--- src/rtl/count_compare_pkg.sv ---
// Shared types for the compare/PWM stage: FSM state encoding and the
// period/duty configuration record used by the active and shadow registers.
package count_compare_pkg;

    localparam int CC_WIDTH = 16;

    typedef enum logic [1:0] {
        ST_UNCONF = 2'd0,
        ST_RUN    = 2'd1,
        ST_PEND   = 2'd2
    } cc_state_t;

    typedef struct packed {
        logic [CC_WIDTH-1:0] period;
        logic [CC_WIDTH-1:0] duty;
    } cc_cfg_t;

endpackage

--- src/rtl/cc_cfg_buffer.sv ---
// Double-buffered period/duty configuration: the first config goes live at
// once, later ones wait in the shadow registers until the counter wraps.
module cc_cfg_buffer
    import count_compare_pkg::*;
(
    input  logic      clk,
    input  logic      nreset,
    input  logic      wrp_i,
    input  logic      cfg_valid_i,
    input  cc_cfg_t   cfg_i,
    output logic      cfg_ready_o,
    output cc_cfg_t   cfg_eff_o,
    output logic      running_o,
    output cc_state_t state_o
);

    cc_state_t state_q, state_d;
    cc_cfg_t   active_q, active_d;
    cc_cfg_t   shadow_q, shadow_d;
    logic      accept;

    // Handshake: a config transfers on any rising edge where cfg_valid_i and
    // cfg_ready_o are both high; cfg_ready_o is low only while a config waits.
    assign cfg_ready_o = (state_q != ST_PEND);
    assign accept      = cfg_valid_i && cfg_ready_o;
    assign running_o   = (state_q != ST_UNCONF);
    assign state_o     = state_q;

    // On the wrap that promotes the shadow, that same cycle already compares against it.
    assign cfg_eff_o = (state_q == ST_PEND && wrp_i) ? shadow_q : active_q;

    always_comb begin
        state_d  = state_q;
        active_d = active_q;
        shadow_d = shadow_q;
        case (state_q)
            ST_UNCONF: begin
                if (accept) begin
                    active_d = cfg_i;
                    state_d  = ST_RUN;
                end
            end
            ST_RUN: begin
                if (accept) begin
                    shadow_d = cfg_i;
                    state_d  = ST_PEND;
                end
            end
            ST_PEND: begin
                if (wrp_i) begin
                    active_d = shadow_q;
                    state_d  = ST_RUN;
                end
            end
            default: state_d = ST_UNCONF;
        endcase
    end

    always_ff @(posedge clk) begin
        if (!nreset) begin
            state_q  <= ST_UNCONF;
            active_q <= '0;
            shadow_q <= '0;
        end else begin
            state_q  <= state_d;
            active_q <= active_d;
            shadow_q <= shadow_d;
        end
    end

endmodule

--- src/rtl/count_compare.sv ---
// Compare/PWM stage downstream of the free-running counter: turns each count
// sample into registered PWM, match, wrap and overrun indications.
module count_compare
    import count_compare_pkg::*;
#(
    parameter int WIDTH = 16
) (
    input  logic             clk,
    input  logic             nreset,
    input  logic [WIDTH-1:0] count,
    input  logic             cfg_valid,
    output logic             cfg_ready,
    input  logic [WIDTH-1:0] cfg_period,
    input  logic [WIDTH-1:0] cfg_duty,
    input  logic             clr_flags,
    output logic             pwm_out,
    output logic             duty_match,
    output logic             period_match,
    output logic             wrap,
    output logic             overrun,
    output logic             running
);

    logic [WIDTH-1:0] prev_count_q;
    logic             chg, wrp, cfg_live;
    cc_cfg_t          cfg_in, cfg_eff;
    cc_state_t        cfg_state;

    logic pwm_q, pwm_d;
    logic duty_match_q, duty_match_d;
    logic period_match_q, period_match_d;
    logic wrap_q, wrap_d;
    logic overrun_q, overrun_d;

    assign chg    = (count != prev_count_q);
    assign wrp    = (count <  prev_count_q);
    assign cfg_in = '{period: cfg_period, duty: cfg_duty};

    cc_cfg_buffer u_cfg_buffer (
        .clk         (clk),
        .nreset      (nreset),
        .wrp_i       (wrp),
        .cfg_valid_i (cfg_valid),
        .cfg_i       (cfg_in),
        .cfg_ready_o (cfg_ready),
        .cfg_eff_o   (cfg_eff),
        .running_o   (running),
        .state_o     (cfg_state)
    );

    assign cfg_live = (cfg_state != ST_UNCONF);

    always_comb begin
        pwm_d          = cfg_live && (count < cfg_eff.duty);
        duty_match_d   = cfg_live && chg && (count == cfg_eff.duty);
        period_match_d = cfg_live && chg && (count == cfg_eff.period);
        wrap_d         = cfg_live && wrp;
        // A fresh overrun beats a simultaneous clear.
        if (cfg_live && (count > cfg_eff.period)) begin
            overrun_d = 1'b1;
        end else if (clr_flags) begin
            overrun_d = 1'b0;
        end else begin
            overrun_d = overrun_q;
        end
    end

    always_ff @(posedge clk) begin
        if (!nreset) begin
            prev_count_q   <= '0;
            pwm_q          <= 1'b0;
            duty_match_q   <= 1'b0;
            period_match_q <= 1'b0;
            wrap_q         <= 1'b0;
            overrun_q      <= 1'b0;
        end else begin
            prev_count_q   <= count;
            pwm_q          <= pwm_d;
            duty_match_q   <= duty_match_d;
            period_match_q <= period_match_d;
            wrap_q         <= wrap_d;
            overrun_q      <= overrun_d;
        end
    end

    assign pwm_out      = pwm_q;
    assign duty_match   = duty_match_q;
    assign period_match = period_match_q;
    assign wrap         = wrap_q;
    assign overrun      = overrun_q;

endmodule

--- config.mk ---
export PLATFORM = ihp-sg13g2
export DESIGN_NAME = count_compare
export DESIGN_NICKNAME = d
export VERILOG_FILES = /design/src/rtl/count_compare_pkg.sv /design/src/rtl/cc_cfg_buffer.sv /design/src/rtl/count_compare.sv
export SDC_FILE = /design/constraint.sdc
export NUM_CORES = 1
export LEC_CHECK = 0
export ABC_AREA = 1
export BUFFER_PORTS_ARGS = -buffer_cell sg13g2_buf_2
export CORE_ASPECT_RATIO = 1.25
export CORE_MARGIN = 20
export CORE_UTILIZATION = 54
export CTS_CLUSTER_DIAMETER = 200
export DETAILED_ROUTE_END_ITERATION = 6
export GPL_ROUTABILITY_DRIVEN = 0
export PLACE_DENSITY = 0.81
export SLEW_MARGIN = 20
export SYNTH_ARGS = -nofsm -noshare
export SYNTH_HDL_FRONTEND = slang
export SYNTH_SLANG_ARGS = --single-unit
--- constraint.sdc ---
create_clock -name clk -period 2 [get_ports clk]
set_input_delay 0.4 -clock clk [delete_from_list [all_inputs] [get_ports clk]]
set_output_delay 0.4 -clock clk [all_outputs]
set_load 0.02 [all_outputs]
==> results.py, run 1 <==
metrics = {
    "routing": {
        "routedWlPerCell_um": 21.4,
        "ant_nets": 0,
        "dr_wl_metal3_mm": 8.07,
        "totalWireLength_mm": 21.7,
        "wl_metal4_mm": 1.90,
        "drcViolationCount": 0,
        "num_vias": 5704,
        "drt-metal2-wl_mm": 11.7,
        "dr.first_iter.drc_count": 443,
        "first_pass_iters": 5,
        "viasPerCell": 5.63,
    },
    "timing": {
        "worst_slew_pin_slew_ns": 0.248,
        "hold-worst-slack_ns": 0.303,
        "finalHoldViolCount": 0,
        "rsz0062_at_grt": "yes",
        "finClkSkew_ns": 0.0304,
        "setup_viol": 2,
        "timing.final.crit_share_pct": 104,
        "post-route-min-period_ns": 2.08,
        "fmax_mhz": 480,
        "final.setup.worst_slack_ns": -0.0825,
        "fanout_violations": 1,
        "max_slew_margin_pct": 90.1,
        "drv_slew": 0,
    },
    "synthesis": {
        "synth.area.top_cells": "dfrbpq_1 44%, o21ai_1 12%, nand2_1 11%, a21oi_1 7.9%, inv_1 4.7%",
        "yosysSeqAreaShare_pct": 43.6,
        "netlist_instances": 732,
        "synth.area.mux_share_pct": 0,
        "avgSynthCellArea_um2": 13.4,
        "yosys.area_share.simple_pct": 24.1,
        "synth-xor-area-share_pct": 1.34,
        "ys.flop_type": "dfrbpq_1",
        "synth_warnings": 1,
        "synth-seq-cells": 87,
        "synth_cell_types": 31,
        "netlist.area_leader.share_pct": 43.6,
        "netlist_area_um2": 9780,
        "synth_area_leader_cell": "dfrbpq_1",
        "synth_comb_area_leader": "simple AND/OR/NAND/NOR gates",
        "synth_compound_area_share_pct": 20.2,
    },
    "finish": {
        "synthToLayoutAreaGrowth_pct": 30.0,
        "most-common-layout-cells": "136 x nand2_1, 134 x buf_1, 125 x o21ai_1, 89 x inv_1, 87 x tiehi",
        "num-fill-cells": 821,
        "layout_commonest_cell": "nand2_1",
        "design_area_um2": 12700,
        "drive_above_1_share_pct": 16.0,
        "fin_nets": 1059,
        "diodes": 0,
    },
    "setup_path": {
        "crit_path_end_kind": "flip-flop",
        "crit_path_frequent_cell": "nand2_2",
        "cp_max_fo": 8,
        "critPathSlowestCell": "dfrbpq_2",
        "criticalPathCategory": "flip-flop to flip-flop",
        "cp_data_arrival_time_ns": 2.25,
        "worst-path-buf-inv": 5,
        "crit_path_start_kind": "flip-flop",
        "critPathMaxStageDelay_ns": 0.19,
        "crit_required_ns": 2.16,
        "crit_family": "simple AND/OR/NAND/NOR gates",
    },
    "floorplan": {
        "pin_count": 59,
        "taps": 0,
        "die_area_um2": 30500,
        "core_um2": 17700,
        "start_util_pct": 55.3,
        "num_rows": 39,
        "die_w_um": 160,
        "die_h_um": 190,
    },
    "run_status": {
        "violations": "max-fanout violations, negative setup slack",
        "outcome": "finished with violations",
    },
    "grt": {
        "antenna_found_initial": 0,
        "grt_pass1_vias": 5537,
        "grt_max_degree": 17,
        "grt_pass1_wl_mm": 34.1,
        "grt.total_usage_pct": 9.67,
        "grt-ovfl-total": 0,
    },
    "job": {
        "maxCapViolations": 0,
    },
    "placement": {
        "port_buffers": 58,
        "dpl_cell_area_um2": 11600,
        "place_hpwl_mm": 16.8,
    },
    "power": {
        "irDropWorstVdd_mv": 7.08,
        "power_leakage_nw": 397,
        "p_per_area_nw_per_um2": 393,
    },
    "clock_network": {
        "insertion_delay_ns": 0.31,
        "cts_sinks": 87,
        "cts_buffers": 17,
        "cts_tree": "done",
        "ctsHtreeMaxLevel": 4,
        "root_buffer": "buf_8",
        "clock_path_buffers": 2,
        "clk_pin_slew_ns": 0.03,
    },
    "hold_path": {
        "hold_class": "input pin to flip-flop",
    },
}
-- power breakdown --
part	internal, W	switching, W
clock network	0.00121	0.000561
logic	0.000265	0.000395
registers	0.00252	0.0000483
-- worst min-delay path, delay by kind of cell --
kind            cells  cell delay (ns)
buf+inv             1             0.06
compound gates      2             0.12
-- synth_stat cells, types with 3 or more instances --
master	count
a21oi_1	85
and2_1	4
buf_1	32
buf_16	3
buf_8	6
dfrbpq_1	87
inv_1	84
inv_2	3
nand2_1	151
nand2_2	13
nand2b_1	12
nand3_1	20
nand3b_1	3
nand4_1	13
nor2_1	40
nor2_2	5
nor2b_1	10
nor3_1	10
nor3_2	3
o21ai_1	125
xnor2_1	7
-- through the flow --
step	power [W]	instances	utilization, %	TNS, ns	setup slack [ns]
3_3_place_gp	0.00316	981	65.6	-1.10	-0.251
5_1_grt	0.00518	1014	71.9	-0.854	-0.261
2_1_floorplan	0.00296	818	-	-0.136	-0.0556
4_1_cts	0.00498	1010	70.7	0	0.00153
6_report	0.00500	1014	71.9	-0.0990	-0.0825
3_5_place_dp	0.00319	983	65.7	-2.78	-0.494
-- worst paths after layout --
kind	end	depth (start not counted)	slack (ns)	startpoint
worst max-delay path	overrun$_SDFFE_PN0P_	25	-0.08	prev_count_q[4]$_SDFF_PN0_
worst min-delay path	u_cfg_buffer.shadow_q[3]$_SDFFE_PN0P_	3	0.30	cfg_duty[3]
worst max register to register	overrun$_SDFFE_PN0P_	25	-0.08	prev_count_q[4]$_SDFF_PN0_
worst min register to register	u_cfg_buffer.shadow_q[2]$_SDFFE_PN0P_	2	0.32	u_cfg_buffer.shadow_q[2]$_SDFFE_PN0P_
-- per-layer routing --
layer | part of all wire (%) | global-route usage (%) | vias up
Metal4 | 8.8 | 1.36 | 6
Metal5 | 0.074 | 0 | -
Metal2 | 54 | 26.4 | 2473
Metal3 | 37 | 12.8 | 310
Metal1 | - | - | 2915
-- logic make-up (layout without fill, tap and decap cells) --
| kind of cell | count (synthesis) | after routing |
|---|---|---|
| AND/OR/NAND/NOR | 287 | 287 |
| AO/OA/AOI/OAI | 215 | 215 |
| buffers and inverters | 133 | 329 |
| flip-flops | 87 | 87 |
| XOR/XNOR | 9 | 9 |
| other | 1 | 87 |
-- state kept, by name, indices dropped and copies added (netlist names) --
register	flops
period_match	1
duty_match	1
u_cfg_buffer.state_o	2
prev_count_q	16
u_cfg_buffer.shadow_q	32
wrap	1
u_cfg_buffer.active_q	32
overrun	1
pwm_out	1
-- final cells by class --
| cell class | count | area [µm²] | share of cell area (%) |
|---|---|---|---|
| clock buffer | 17 | 749 | 5.89 |
| inverter | 88 | 504 | 3.97 |
| multi-input combinational | 511 | 4570 | 36.0 |
| clock inverter | 9 | 49.0 | 0.385 |
| timing repair buffer | 215 | 1940 | 15.3 |
| sequential | 87 | 4270 | 33.6 |
| tie | 87 | 631 | 4.97 |
-- timing repair --
item | in CTS | in global routing
resized for setup | 19 | 28
setup endpoints to repair | 4 | 4
setup buffers | 3 | 4
pin swaps | 6 | 21
hold buffers | 0 | 0
(Power assumes the default switching activity.)
==> inputs of run 2 (changes only) <==
--- a/config.mk
+++ b/config.mk
@@ -7,9 +7,11 @@
 export LEC_CHECK = 0
 export ABC_AREA = 1
 export BUFFER_PORTS_ARGS = -buffer_cell sg13g2_buf_2
+export CELL_PAD_IN_SITES_DETAIL_PLACEMENT = 2
+export CELL_PAD_IN_SITES_GLOBAL_PLACEMENT = 2
 export CORE_ASPECT_RATIO = 1.25
 export CORE_MARGIN = 20
-export CORE_UTILIZATION = 54
+export CORE_UTILIZATION = 34
 export CTS_CLUSTER_DIAMETER = 200
 export DETAILED_ROUTE_END_ITERATION = 6
 export GPL_ROUTABILITY_DRIVEN = 0
==> run 2 against run 1 <==
The flow still finishes with violations (max-fanout violations, negative setup slack); fmax down 3.9%; setup slack got worse by 0.085 ns; hold slack improved by 0.013 ns; total power increased by 2.8%; clock skew shrank 0.022 ns; register-to-register slack lost 0.08 ns; sequential share of layout area fell by 0.57 points; combinational power is 13% higher; clock power increased by 3%.
==> results.py, run 2 (synthesis results as in run 1) <==
metrics = {
    "setup_path": {
        "cp_max_fo": 8,
        "worst-path-buf-inv": 6,
        "crit_path_start_kind": "flip-flop",
        "cp_data_arrival_time_ns": 2.35,
        "r2r_slack_ns": -0.17,
        "crit_path_end_kind": "flip-flop",
        "crit_required_ns": 2.18,
        "crit_family": "simple AND/OR/NAND/NOR gates",
        "criticalPathCategory": "flip-flop to flip-flop",
        "critPathSlowestCell": "dfrbpq_1",
        "critPathMaxStageDelay_ns": 0.17,
        "crit_path_frequent_cell": "nand2_2",
    },
    "grt": {
        "antenna_found_initial": 0,
        "grt_pass1_wl_mm": 44.2,
        "grt_pass1_vias": 6097,
        "grt-ovfl-total": 0,
        "grt.total_usage_pct": 9.00,
        "grt_max_degree": 17,
    },
    "routing": {
        "totalWireLength_mm": 29.7,
        "first_pass_iters": 4,
        "routedWlPerCell_um": 29.1,
        "wl_metal4_mm": 1.11,
        "drt-metal2-wl_mm": 17.9,
        "dr.first_iter.drc_count": 241,
        "num_vias": 5790,
        "dr_wl_metal3_mm": 10.7,
        "drcViolationCount": 0,
        "ant_nets": 0,
        "viasPerCell": 5.67,
    },
    "finish": {
        "fin_nets": 1066,
        "layout_commonest_cell": "nand2_1",
        "most-common-layout-cells": "138 x nand2_1, 126 x buf_1, 125 x o21ai_1, 89 x inv_1, 87 x tiehi",
        "diodes": 0,
        "num-fill-cells": 1927,
        "design_area_um2": 12900,
        "synthToLayoutAreaGrowth_pct": 32.3,
        "fin_util_pct": 46.2,
        "reg_top3": "u_cfg_buffer.active_q x32, u_cfg_buffer.shadow_q x32, prev_count_q x16",
        "drive_above_1_share_pct": 17.7,
        "instances_no_fill": 1021,
    },
    "clock_network": {
        "cts_sinks": 87,
        "ctsHtreeMaxLevel": 4,
        "cts_buffers": 17,
        "root_buffer": "buf_8",
        "cts_tree": "done",
        "clock_path_buffers": 2,
        "clk_pin_slew_ns": 0.03,
        "insertion_delay_ns": 0.31,
    },
    "placement": {
        "place_hpwl_mm": 21.9,
        "placedCellCount": 979,
        "port_buffers": 58,
        "dpl_cell_area_um2": 11700,
    },
    "timing": {
        "finClkSkew_ns": 0.00829,
        "max_slew_margin_pct": 80.5,
        "post-route-min-period_ns": 2.17,
        "worst_slew_pin_slew_ns": 0.488,
        "final.setup.worst_slack_ns": -0.167,
        "fin_setup_tns_ns": -0.472,
        "rsz0062_at_grt": "yes",
        "hold-worst-slack_ns": 0.317,
        "drv_slew": 0,
        "finalHoldViolCount": 0,
        "fanout_violations": 1,
        "timing.final.crit_share_pct": 108,
        "setup_viol": 4,
        "fmax_mhz": 461,
    },
    "floorplan": {
        "taps": 0,
        "die_w_um": 192,
        "start_util_pct": 34.9,
        "pin_count": 59,
        "die_area_um2": 44000,
        "num_rows": 49,
        "die_h_um": 230,
        "core_um2": 28000,
    },
    "power": {
        "irDropWorstVdd_mv": 21.8,
        "p_per_area_nw_per_um2": 397,
        "power_leakage_nw": 988,
    },
    "run_status": {
        "violations": "max-fanout violations, negative setup slack",
        "outcome": "finished with violations",
    },
    "hold_path": {
        "hold_class": "input pin to flip-flop",
    },
    "job": {
        "maxCapViolations": 0,
    },
}
[run 2: cell types whose count changed in the layout (fill, tap and decap cells not counted), sizes merged]
cell  before  now
buf      232  239
[run 2: path summary, 6_finish.rpt]
check | start | to | cells after the start
max | prev_count_q[3]$_SDFF_PN0_ | overrun$_SDFFE_PN0P_ | 26
max reg2reg | prev_count_q[3]$_SDFF_PN0_ | overrun$_SDFFE_PN0P_ | 26
min reg2reg | u_cfg_buffer.shadow_q[18]$_SDFFE_PN0P_ | u_cfg_buffer.shadow_q[18]$_SDFFE_PN0P_ | 2
min | cfg_period[3] | u_cfg_buffer.shadow_q[19]$_SDFFE_PN0P_ | 3
[run 2: area by class of cell]
class,count,area [µm²],area share [%]
Sequential cell,87,4270,33.0
Clock inverter,9,49.0,0.379
Multi-Input combinational cell,511,4600,35.5
Tie cell,87,631,4.88
Timing Repair Buffer,222,2140,16.5
Clock buffer,17,749,5.79
Inverter,88,504,3.90
[run 2: per-stage QoR]
step	total power, W	setup WS, ns
3_3_place_gp	0.00321	-0.282
2_1_floorplan	0.00296	-0.0556
3_5_place_dp	0.00325	-0.739
6_report	0.00514	-0.167
4_1_cts	0.00512	-0.0819
5_1_grt	0.00533	-0.397
[run 2: timing repair]
action,CTS,global route
setup buffers,12,4
hold buffers,0,0
setup endpoints to repair,4,11
pin swaps,11,15
cloned,0,0
gates resized for setup,41,14
[run 2: metal layers]
metal / global-route usage, % / part of all wire, %
Metal3: 11.5 / 36
Metal4: 0.298 / 3.7
Metal2: 25.9 / 60
Metal5: 0 / 0.081
[run 2: worst min-delay path, cell delays in order]
cell and delay (ns):
buf_2 0.06, o21ai_1 0.09, a21oi_1 0.03
[run 2: where the power goes]
group / internal, W / total [W] / switching, W
sequential: 0.00252 / 0.00257 / 0.0000556
combinational: 0.000291 / 0.000749 / 0.000457
clock: 0.00121 / 0.00182 / 0.000607
total: 0.00402 / 0.00514 / 0.00112
